### config.mk
export PLATFORM = ihp-sg13g2
export DESIGN_NAME = fetch_stage
export DESIGN_NICKNAME = d
export VERILOG_FILES = /design/src/rtl/fetch_stage.sv
export SDC_FILE = /design/constraint.sdc
export NUM_CORES = 1
export LEC_CHECK = 0
export ABC_AREA = 1
export ABC_CLOCK_PERIOD_IN_PS = 4120
export BUFFER_PORTS_ARGS = -buffer_cell sg13g2_buf_2
export CAP_MARGIN = 0
export CORE_UTILIZATION = 53
export CTS_CLUSTER_SIZE = 5
export DETAILED_ROUTE_END_ITERATION = 10
export HOLD_SLACK_MARGIN = 0.03
export PLACE_DENSITY = 0.82
export SYNTH_ARGS = -nofsm -noshare
export SYNTH_HDL_FRONTEND = slang
export SYNTH_SLANG_ARGS = --single-unit
export TNS_END_PERCENT = 10
### constraint.sdc
create_clock -name clk -period 4.12 [get_ports clk]
set_input_delay 0.206 -clock clk [delete_from_list [all_inputs] [get_ports clk]]
set_output_delay 0.206 -clock clk [all_outputs]
set_load 0.01 [all_outputs]
### src/rtl/fetch_stage.sv
// fetch_stage: instruction-fetch stage feeding decode.
// Owns the architectural PC, drives the instruction-memory request/address with a
// ready handshake, applies execute redirects and hazard-unit stall/flush, and holds the
// fetch/decode pipeline register (inst_d / pc_d / valid_d, pc_d = fetch address + 8).
// Optional instruction/bubble counters are built when FETCH_PERF_CNT_EN is defined;
// otherwise fetch_cnt and bubble_cnt are tied to zero.
module fetch_stage #(
    parameter int unsigned N        = 32,
    parameter logic [N-1:0] RESET_PC = 32'h0000_0000,
    parameter logic [N-1:0] NOP_INST = 32'h0000_0000
) (
    input  logic         clk,
    input  logic         rst,
    input  logic         stall_f,
    input  logic         stall_d,
    input  logic         flush_d,
    input  logic         pc_src,
    input  logic [N-1:0] branch_target,
    output logic [N-1:0] imem_addr,
    output logic         imem_req,
    input  logic [N-1:0] imem_rdata,
    input  logic         imem_ready,
    output logic [N-1:0] inst_d,
    output logic [N-1:0] pc_d,
    output logic         valid_d,
    output logic [31:0]  fetch_cnt,
    output logic [31:0]  bubble_cnt
);

    // Fetch FSM encoding
    localparam logic [1:0] ST_FETCH      = 2'd0;
    localparam logic [1:0] ST_WAIT       = 2'd1;
    localparam logic [1:0] ST_WAIT_REDIR = 2'd2;

    localparam logic [N-1:0] PC_STEP    = N'(4);
    // Decode sees the R15-read value: fetch address + 8
    localparam logic [N-1:0] PC_READ_OFS = N'(8);

    logic [1:0]   state_q, state_d;
    logic [N-1:0] pc_f_q, pc_f_d;
    logic [N-1:0] pending_q, pending_d;

    logic [N-1:0] fd_inst_q, fd_inst_d;
    logic [N-1:0] fd_pc_q, fd_pc_d;
    logic         fd_valid_q, fd_valid_d;

    logic word_valid;
    logic discard;
    logic fetch_ok;

    // Memory handshake: a request is always outstanding out of reset
    always_comb begin
        imem_req  = ~rst;
        imem_addr = pc_f_q;
    end

    // Classify this cycle's returned word
    always_comb begin
        word_valid = imem_req & imem_ready;
        // The word answering a fetch made before a redirect is stale
        discard    = (state_q == ST_WAIT_REDIR);
        fetch_ok   = word_valid & ~discard & ~stall_f;
    end

    // Next-PC and FSM: memory-wait hold > pc_src > stall_f > sequential
    always_comb begin
        state_d   = state_q;
        pc_f_d    = pc_f_q;
        pending_d = pending_q;
        case (state_q)
            ST_WAIT_REDIR: begin
                // Last redirect wins while the stale word is still outstanding
                if (pc_src) begin
                    pending_d = branch_target;
                end
                if (word_valid) begin
                    pc_f_d    = pc_src ? branch_target : pending_q;
                    pending_d = '0;
                    state_d   = ST_FETCH;
                end
            end
            default: begin
                // ST_FETCH and ST_WAIT behave identically once data arrives
                if (!word_valid) begin
                    if (pc_src) begin
                        pending_d = branch_target;
                        state_d   = ST_WAIT_REDIR;
                    end else begin
                        state_d   = ST_WAIT;
                    end
                end else begin
                    state_d = ST_FETCH;
                    if (pc_src) begin
                        pc_f_d = branch_target;
                    end else if (!stall_f) begin
                        pc_f_d = pc_f_q + PC_STEP;
                    end
                end
            end
        endcase
    end

    // F/D register next state: flush/redirect > stall_d > load (word or bubble)
    always_comb begin
        fd_inst_d  = fd_inst_q;
        fd_pc_d    = fd_pc_q;
        fd_valid_d = fd_valid_q;
        if (flush_d || pc_src) begin
            fd_inst_d  = NOP_INST;
            fd_pc_d    = '0;
            fd_valid_d = 1'b0;
        end else if (stall_d) begin
            // hold all three outputs
        end else if (fetch_ok) begin
            fd_inst_d  = imem_rdata;
            fd_pc_d    = pc_f_q + PC_READ_OFS;
            fd_valid_d = 1'b1;
        end else begin
            fd_inst_d  = NOP_INST;
            fd_pc_d    = '0;
            fd_valid_d = 1'b0;
        end
    end

    // PC, FSM and pending redirect state
    always_ff @(posedge clk or posedge rst) begin
        if (rst) begin
            state_q   <= ST_FETCH;
            pc_f_q    <= RESET_PC;
            pending_q <= '0;
        end else begin
            state_q   <= state_d;
            pc_f_q    <= pc_f_d;
            pending_q <= pending_d;
        end
    end

    // Fetch/decode pipeline register
    always_ff @(posedge clk or posedge rst) begin
        if (rst) begin
            fd_inst_q  <= NOP_INST;
            fd_pc_q    <= '0;
            fd_valid_q <= 1'b0;
        end else begin
            fd_inst_q  <= fd_inst_d;
            fd_pc_q    <= fd_pc_d;
            fd_valid_q <= fd_valid_d;
        end
    end

    // Decode-facing outputs come straight from the F/D register
    always_comb begin
        inst_d  = fd_inst_q;
        pc_d    = fd_pc_q;
        valid_d = fd_valid_q;
    end

`ifdef FETCH_PERF_CNT_EN
    logic        fd_load;
    logic [31:0] fetch_cnt_q, fetch_cnt_d;
    logic [31:0] bubble_cnt_q, bubble_cnt_d;

    // Count F/D loads only; stall_d holds are neither fetches nor bubbles
    always_comb begin
        fd_load      = flush_d | pc_src | ~stall_d;
        fetch_cnt_d  = fetch_cnt_q;
        bubble_cnt_d = bubble_cnt_q;
        if (fd_load) begin
            if (fd_valid_d) begin
                fetch_cnt_d = fetch_cnt_q + 32'd1;
            end else begin
                bubble_cnt_d = bubble_cnt_q + 32'd1;
            end
        end
    end

    // Performance counter state
    always_ff @(posedge clk or posedge rst) begin
        if (rst) begin
            fetch_cnt_q  <= '0;
            bubble_cnt_q <= '0;
        end else begin
            fetch_cnt_q  <= fetch_cnt_d;
            bubble_cnt_q <= bubble_cnt_d;
        end
    end

    // Counter outputs
    always_comb begin
        fetch_cnt  = fetch_cnt_q;
        bubble_cnt = bubble_cnt_q;
    end
`else
    // Counters not built
    always_comb begin
        fetch_cnt  = '0;
        bubble_cnt = '0;
    end
`endif

endmodule

==> metrics.csv, run 1 <==
metric,value,unit
combinational share of power,11.6,%
Tcrit/Tclk final,45.1,%
Worst-path clk slew,0.02,ns
IO Pins,233,
setup_tns,0,ns
"Cell Chain, Critical Path",nand3_1 -> nor2_2 -> nand3_1 -> nor2_2 -> nand2_1 -> nand2_2 -> nand3_1 -> nand2_2 -> nand2_2 -> nand2_2,
Initial Util,54.3,%
H-tree lvl count,5,
CP most frequent cell,nand2_2,
number of port buffers,168,
clk buf depth,3,
n_diodes,0,
Least-Margin Pin Slew,0.396,ns
post-CTS setup buffers,0,
Final Skew,0.0128,ns
vias per cell,5.89,
Routed WL per cell,28.6,µm
DR vias,6960,
first-pass GRT wire length,50.2,mm
Sw Share,21.0,%
Initial DRC Count,544,
clock insertion delay at the later pin of the skew report,0.37,ns
Final Core Density,70.2,%
detailed-route DRC error count,0,
Final Hold Vio Count,0,
largest net degree at the start of global routing,17,
Post-DP HPWL,24.8,mm
Setup crit start kind,flip-flop,
num rows,40,
number of buffers created by CTS,49,
share of cells above drive strength 1,20.8,%
Net Sw Power,0.849,mW
synth-to-layout area growth,29.4,%
nets@finish,1251,
DIE HEIGHT,189,µm
RSZ-0062 raised after global routing,false,
Critical-path top delay cell,nand3_1,
core outline area,23300,µm²
"most common cell after layout, fill and taps aside",nand2_1,
Clock Tree Root,buf_8,
r2r setup slk,2.26,ns
CTS hold repair buffers,31,
CTS resizes,0,
Placer Congestion,0.537,
Slew HR,84.2,%
worst path arrival time,2.10,ns
# Taps,0,
CP Max Fanout,8,
initial antenna violation count,0,
DRT Pass-1 Iters,5,
clock network power share,40.2,%
Peak VDD IR,5020,µV
setup violators final,0,
peak per-stage delay on the critical path,0.37,ns
CTS tree,done,
Synth cell types,32,
All-Layer GR Usage,12.4,%
Post-Route WL,33.7,mm
average size of a mapped cell,14.0,µm²
Sequential Power Share,48.2,%
CP Class,reg2reg,
Yosys reg bits,131,
fmax,538,MHz
GRT overflow,0,
status,"complete, but fails checks",
sequential fraction of the synthesis area,50.8,%
Static Leak,569,nW
Fillers,1034,
antenna-violating nets left,0,
Post-Layout Cell Count,1181,
internal power,3.20,mW
violated checks,fanout limit,
Die Wd,189,µm
Hold/Removal Path Class,in2reg,
die area,35900,µm²
post-layout minimum cycle time,1.86,ns
CTS sink cnt,131,
number of global-route vias before repair,6898,
worst path required time,4.37,ns
"commonest cells after routing, fill and taps aside","nand2_1 (178), buf_2 (168), o21ai_1 (149)",
Power Density,248,nW/µm²
synthesized area,12600,µm²
Max Cap Viol,0,
yosys warns,1,
"Slew Viols, Final",0,
placed cells,1098,
CP Capture Type,flip-flop,
max-fanout violation count,1,
Post-Syn Instances,900,
==> layout make-up <==
type                            instances  area [µm²]  share of cell area [%]
Tie cell                               64         464                    2.84
Clock inverter                          3        16.3                  0.0999
Clock buffer                           49        1500                    9.20
Sequential cell                       131        6420                    39.2
Inverter                              132         726                    4.44
Timing Repair Buffer                  269        2540                    15.5
Multi-Input combinational cell        533        4690                    28.7
==> state kept, by name (all words and copies together) (netlist names) <==
signal	count
imem_addr	32
inst_d	32
pc_d	32
pending_q	32
state_q	2
valid_d	1
==> worst max-delay path: cells and delay by family (launching register included) <==
family,cells,cell delay [ns]
simple gates,10,1.49
flops,1,0.26
==> final timing paths <==
check,cells after the start,startpoint,to
setup reg to reg,10,imem_addr[3]$_DFFE_PP0P_,imem_addr[23]$_DFFE_PP0P_
hold reg to reg,2,pc_d[3]$_DFFE_PP0P_,pc_d[3]$_DFFE_PP0P_
setup / recovery,10,imem_addr[3]$_DFFE_PP0P_,imem_addr[23]$_DFFE_PP0P_
max in group asynchronous,7,rst,imem_addr[19]$_DFFE_PP0P_
hold / removal,3,imem_rdata[22],inst_d[22]$_DFFE_PP0P_
min in group asynchronous,2,rst,inst_d[17]$_DFFE_PP0P_
==> synthesized netlist by cell type <==
cell type  number  area share, %
nand2_1       178             10
o21ai_1       149             11
dfrbpq_1      131             51
inv_1         128            5.5
buf_1          92            5.3
nor2_1         49            2.8
nand3_1        39            2.8
a21oi_1        23            1.7
nand2_2        13            1.1
a21o_1         11            1.1
a22oi_1        10           0.86
nor3_1         10           0.72
xnor2_1        10            1.1
nor2_2          8           0.69
mux2_1          7            1.0
nand2b_1        7           0.50
buf_2           6           0.43
buf_4           4           0.46
inv_2           4           0.23
nor2b_1         4           0.29
nand4_1         3           0.26
and2_1          2           0.14
nand3b_1        2           0.20
nor3_2          2           0.26
a221oi_1        1           0.11
buf_8           1           0.19
nand2b_2        1           0.11
nor2b_2         1           0.10
nor4_1          1          0.086
or2_1           1          0.072
tielo           1          0.057
xor2_1          1           0.11
==> per-stage QoR <==
step                area [µm²]  hold WS, ns  setup slack [ns]  total power, mW
floorplan                13100        0.266             0.892             2.22
global placement         14300        0.277              2.11             2.39
detailed placement       14300        0.285              2.02             2.40
CTS                      16400       0.0350              2.30             4.04
global route             16400       0.0614              2.06             4.17
finish                   16400       0.0897              2.26             4.05
==> layer usage <==
layer   wire length, µm  global-route usage [%]  up-vias
Metal4             1980                   0.671       10
Metal3            15400                    19.8      324
Metal5               64                       0        -
Metal1                -                       -     3398
Metal2            16300                    30.0     3228
==> power groups by stage <==
stage,clock [mW],combinational (mW),sequential [mW]
final,1.63,0.470,1.95
after global routing,1.70,0.517,1.96
after CTS,1.62,0.463,1.95
after detailed placement,0,0.437,1.96
after global placement,0,0.429,1.96
after floorplan,0,0.263,1.96
==> cells by family (layout without fill, tap and decap cells) <==
group	after synthesis	count (layout)	synth area share, %
simple gates	321	321	20.4
compound gates	194	194	14.4
flops	131	131	50.8
mux	7	7	1.00
other cells	1	64	0.0574
xor+xnor	11	11	1.26
buf+inv	235	453	12.1
(Power assumes the default switching activity.)
==> run 2, diff against run 1 <==
ABC_CLOCK_PERIOD_IN_PS = 1800   (was 4120)
clock period = 1.8 ns   (was 4.12 ns; I/O delays follow)
==> run 2 against run 1 <==
The run still ends with fanout limit unresolved. Utilization grew 1.7 points. Die area unchanged. Non-clock buffer count grew 29. First-iteration DRC count grew 5.7%. Final area increased by 2.5%. Flip-flop and latch count unchanged. Sequential share of layout area is 0.95 points lower. Clock power up 130%. Final cell count increased by 2.5%. Largest cell class unchanged. Largest power group unchanged.
==> metrics.csv, run 2 (synthesized netlist as in run 1, its figures left out) <==
metric,value,unit
Final Skew,0.00985,ns
nets@finish,1280,
"most common cell after layout, fill and taps aside",nand2_1,
num rows,40,
setup_tns,0,ns
core outline area,23300,µm²
clock insertion delay at the later pin of the skew report,0.37,ns
Worst-path clk slew,0.03,ns
Clock Tree Root,buf_8,
DR vias,6908,
post-layout minimum cycle time,1.58,ns
total power,9.31,mW
Reg area,6420,µm²
clk buf depth,3,
"Slew Viols, Final",0,
Final Hold Vio Count,0,
number of port buffers,168,
synth-to-layout area growth,32.6,%
post-layout instance area,16800,µm²
Placer Congestion,0.538,
Peak VDD IR,6690,µV
Initial DRC Count,575,
CTS tree,done,
Slew HR,87.9,%
Least-Margin Pin Slew,0.302,ns
n_diodes,0,
RSZ-0062 raised after global routing,false,
GRT overflow,0,
Post-Route WL,33.6,mm
die area,35900,µm²
violated checks,fanout limit,
CP startpoint,imem_addr[3]$_DFFE_PP0P_,
CP Class,reg2reg,
Routed WL per cell,27.8,µm
Initial Util,54.3,%
DIE HEIGHT,189,µm
IO Pins,233,
DP Worst Slack,0.276,ns
Static Leak,540,nW
multi-input logic area,4690,µm²
worst path arrival time,1.83,ns
Die Wd,189,µm
antenna-violating nets left,0,
largest net degree at the start of global routing,17,
placed cells,1106,
CTS sink cnt,131,
share of cells above drive strength 1,20.4,%
"commonest cells after routing, fill and taps aside","nand2_1 (178), buf_2 (168), o21ai_1 (149)",
worst path required time,2.05,ns
detailed-route DRC error count,0,
startpoint of the worst hold path,branch_target[19],
# Taps,0,
max-fanout violation count,1,
Final Core Density,71.9,%
Post-DP HPWL,24.7,mm
fmax,634,MHz
worst hold slack,0.0402,ns
initial antenna violation count,0,
CP Capture Type,flip-flop,
Final WS setup,0.224,ns
number of global-route vias before repair,7076,
H-tree lvl count,5,
Hold/Removal Path Class,in2reg,
Tcrit/Tclk final,87.6,%
All-Layer GR Usage,12.5,%
setup violators final,0,
post-CTS setup buffers,0,
Setup crit start kind,flip-flop,
Reg-to-Reg Start,imem_addr[3]$_DFFE_PP0P_,
Post-Layout Cell Count,1210,
vias per cell,5.71,
Fillers,1066,
Power Density,556,nW/µm²
number of buffers created by CTS,49,
Max Cap Viol,0,
Post-Place Cell Area,14400,µm²
status,"complete, but fails checks",
CP Max Fanout,8,
DRT Pass-1 Iters,5,
first-pass GRT wire length,50.8,mm
run 2: repair_timing:
action / CTS / global route
hold buffers: 52 / 0
endpoints found under the hold margin: 54 / 0
resized for setup: 0 / 0
run 2: critical path, stage by stage, from the launching register on:
cell	delay, ns
dfrbpq_1	0.25
nand3_1	0.21
nor2_2	0.16
nand3_1	0.23
nor2_2	0.23
nand3_1	0.16
nand3_1	0.09
nand2_2	0.05
nand2_2	0.04
nand2_2	0.04
run 2: metal layers:
layer | global-route usage [%] | routed length (µm) | up-vias
Metal5 | 0 | 73 | -
Metal4 | 0.584 | 1750 | 7
Metal3 | 19.8 | 15200 | 276
Metal2 | 31.1 | 16600 | 3170
Metal1 | - | - | 3455
run 2: layout make-up:
class / count / area share [%]
sequential: 131 / 38.3
multi-input combinational: 533 / 28.0
timing repair buffer: 298 / 17.5
clock buffer: 49 / 8.97
inverter: 132 / 4.36
tie: 64 / 2.77
clock inverter: 3 / 0.0974
run 2: path summary, 6_finish.rpt:
path | to | slack (ns) | depth (start not counted)
max | imem_addr[23]$_DFFE_PP0P_ | 0.22 | 9
min | pending_q[19]$_DFFE_PP0P_ | 0.04 | 5
max reg2reg | imem_addr[23]$_DFFE_PP0P_ | 0.22 | 9
min reg2reg | pc_d[10]$_DFFE_PP0P_ | 0.29 | 2
max in group asynchronous | imem_addr[18]$_DFFE_PP0P_ | 0.44 | 7
min in group asynchronous | pending_q[24]$_DFFE_PP0P_ | 0.32 | 3
run 2: power breakdown:
part | internal [mW] | switching (mW) | total [mW]
Sequential | 4.28 | 0.176 | 4.46
Combinational | 0.434 | 0.670 | 1.10
Clock | 2.64 | 1.12 | 3.75
==> run 3, diff against run 2 <==
BUFFER_PORTS_ARGS = -buffer_cell sg13g2_buf_4   (was -buffer_cell sg13g2_buf_2)
CORE_UTILIZATION = 54   (was 53)
CTS_BUF_LIST = sg13g2_buf_2   (was not set)
PLACE_DENSITY = 0.84   (was 0.82)
==> run 3 against run 2 <==
The run still ends with fanout limit unresolved. Clock skew rose by 0.014 ns. Routed wire length grew 0.23%. Global-route usage about the same. Critical endpoint is now imem_addr[31]$_DFFE_PP0P_.
==> metrics.csv, run 3 (synthesized netlist as in run 1, its figures left out) <==
metric,value,unit
IO Pins,233,
Clock Tree Root,buf_2,
worst hold slack,0.193,ns
setup_tns,0,ns
Static Leak,524,nW
Post-Place Cell Area,15300,µm²
Sw Share,23.4,%
first-pass GRT wire length,51.0,mm
die area,35300,µm²
worst path required time,2.12,ns
CP Capture Type,flip-flop,
Least-Margin Pin Slew,0.316,ns
Routed WL per cell,27.5,µm
clock insertion delay at the later pin of the skew report,0.44,ns
Initial Util,54.8,%
CTS tree,done,
detailed-route DRC error count,0,
clk buf depth,3,
fmax,627,MHz
peak per-stage delay on the critical path,0.27,ns
Post-Layout Cell Count,1224,
num rows,40,
CTS resizes,0,
Sequential Power Share,63.5,%
Tcrit/Tclk final,88.6,%
Slew HR,87.4,%
number of global-route vias before repair,7072,
internal power,5.35,mW
max-fanout violation count,1,
CP most frequent cell,nand2_1,
vias per cell,5.67,
post-layout instance area,16900,µm²
post-layout minimum cycle time,1.59,ns
n_diodes,0,
initial antenna violation count,0,
GRT overflow,0,
synth-to-layout area growth,33.6,%
Die Wd,188,µm
placed cells,1101,
core outline area,23100,µm²
"Cell Chain, Critical Path",nand3_1 -> nor2_2 -> nand3_1 -> buf_1 -> nor3_2 -> nand2_1 -> nand2_1 -> nand2_1 -> nand2_1 -> nand2_1 -> nand2_1,
All-Layer GR Usage,12.6,%
worst path arrival time,1.92,ns
clock network power share,18.7,%
number of buffers created by CTS,49,
post-CTS setup buffers,0,
Critical-path top delay cell,dfrbpq_1,
share of cells above drive strength 1,20.4,%
Max Cap Viol,0,
Placer Congestion,0.589,
Initial DRC Count,550,
violated checks,fanout limit,
Final Hold Vio Count,0,
antenna-violating nets left,0,
Power Density,414,nW/µm²
"CP delay by family, top",simple AND/OR/NAND/NOR gates,
Post-DP HPWL,24.6,mm
Net Sw Power,1.63,mW
DRT Pass-1 Iters,6,
combinational share of power,17.8,%
Final Skew,0.0241,ns
DR vias,6943,
status,"complete, but fails checks",
CTS sink cnt,131,
"commonest cells after routing, fill and taps aside","nand2_1 (178), buf_4 (168), o21ai_1 (149)",
DIE HEIGHT,188,µm
"most common cell after layout, fill and taps aside",nand2_1,
setup violators final,0,
Setup crit start kind,flip-flop,
Worst-path clk slew,0.05,ns
CP Class,reg2reg,
Post-Route WL,33.7,mm
H-tree lvl count,5,
# Taps,0,
largest net degree at the start of global routing,17,
Hold/Removal Path Class,in2reg,
"Slew Viols, Final",0,
CP Max Fanout,6,
number of port buffers,168,
CP Buf/Inv Count,1,
Peak VDD IR,5540,µV
nets@finish,1294,
RSZ-0062 raised after global routing,false,
==> run 3: metal layers <==
| layer | share of wire [%] | wire length (µm) | track usage [%] |
|---|---|---|---|
| Metal2 | 51 | 17000 | 31.8 |
| Metal3 | 45 | 15100 | 19.6 |
| Metal4 | 4.5 | 1520 | 0.377 |
| Metal5 | 0.024 | 8 | 0 |
==> run 3: final timing paths <==
kind	startpoint	end	slack, ns	depth (start not counted)
worst max-delay path	imem_addr[3]$_DFFE_PP0P_	imem_addr[31]$_DFFE_PP0P_	0.21	11
worst min-delay path	imem_rdata[29]	inst_d[29]$_DFFE_PP0P_	0.19	4
worst max register to register	imem_addr[3]$_DFFE_PP0P_	imem_addr[31]$_DFFE_PP0P_	0.21	11
worst min register to register	pc_d[26]$_DFFE_PP0P_	pc_d[26]$_DFFE_PP0P_	0.30	2
max in group asynchronous	rst	inst_d[4]$_DFFE_PP0P_	0.31	8
min in group asynchronous	rst	pending_q[22]$_DFFE_PP0P_	0.25	3
==> run 3: worst reg2reg max path, stage by stage (launching register included) <==
cell and delay [ns]:
dfrbpq_1 0.27, nand3_1 0.23, nor2_2 0.18, nand3_1 0.19, buf_1 0.17, nor3_2 0.14
nand2_1 0.08, nand2_1 0.05, nand2_1 0.05, nand2_1 0.04, nand2_1 0.06, nand2_1 0.03
==> run 3: cell type report <==
cell class | count | area, µm²
clock buffer | 49 | 445
clock inverter | 3 | 16.3
fill | 997 | 6190
inverter | 132 | 731
multi-input combinational | 533 | 4690
sequential | 131 | 6420
tie | 64 | 464
timing repair buffer | 312 | 4130
==> run 3: power groups by stage <==
stage                     Clock [mW]  Sequential (mW)  Combinational, mW
after floorplan                    0             4.46              0.602
after global placement             0             4.48               1.09
after detailed placement           0             4.49               1.11
after CTS                       1.28             4.43               1.21
after global routing            1.42             4.45               1.35
final                           1.31             4.44               1.24
==> run 3: repair_timing <==
item / 4_1_cts / 5_1_grt
hold endpoints to repair: 91 / 1
endpoints found under the setup margin: 0 / 0
hold buffers: 70 / 1
==> run 3: per-stage QoR <==
stage	power (mW)	setup slack [ns]	util, %
2_1_floorplan	5.06	0.244	-
3_3_place_gp	5.57	0.329	66.2
3_5_place_dp	5.60	0.274	66.2
4_1_cts	6.93	0.247	73.1
5_1_grt	7.23	0.133	73.2
6_report	6.99	0.205	73.2
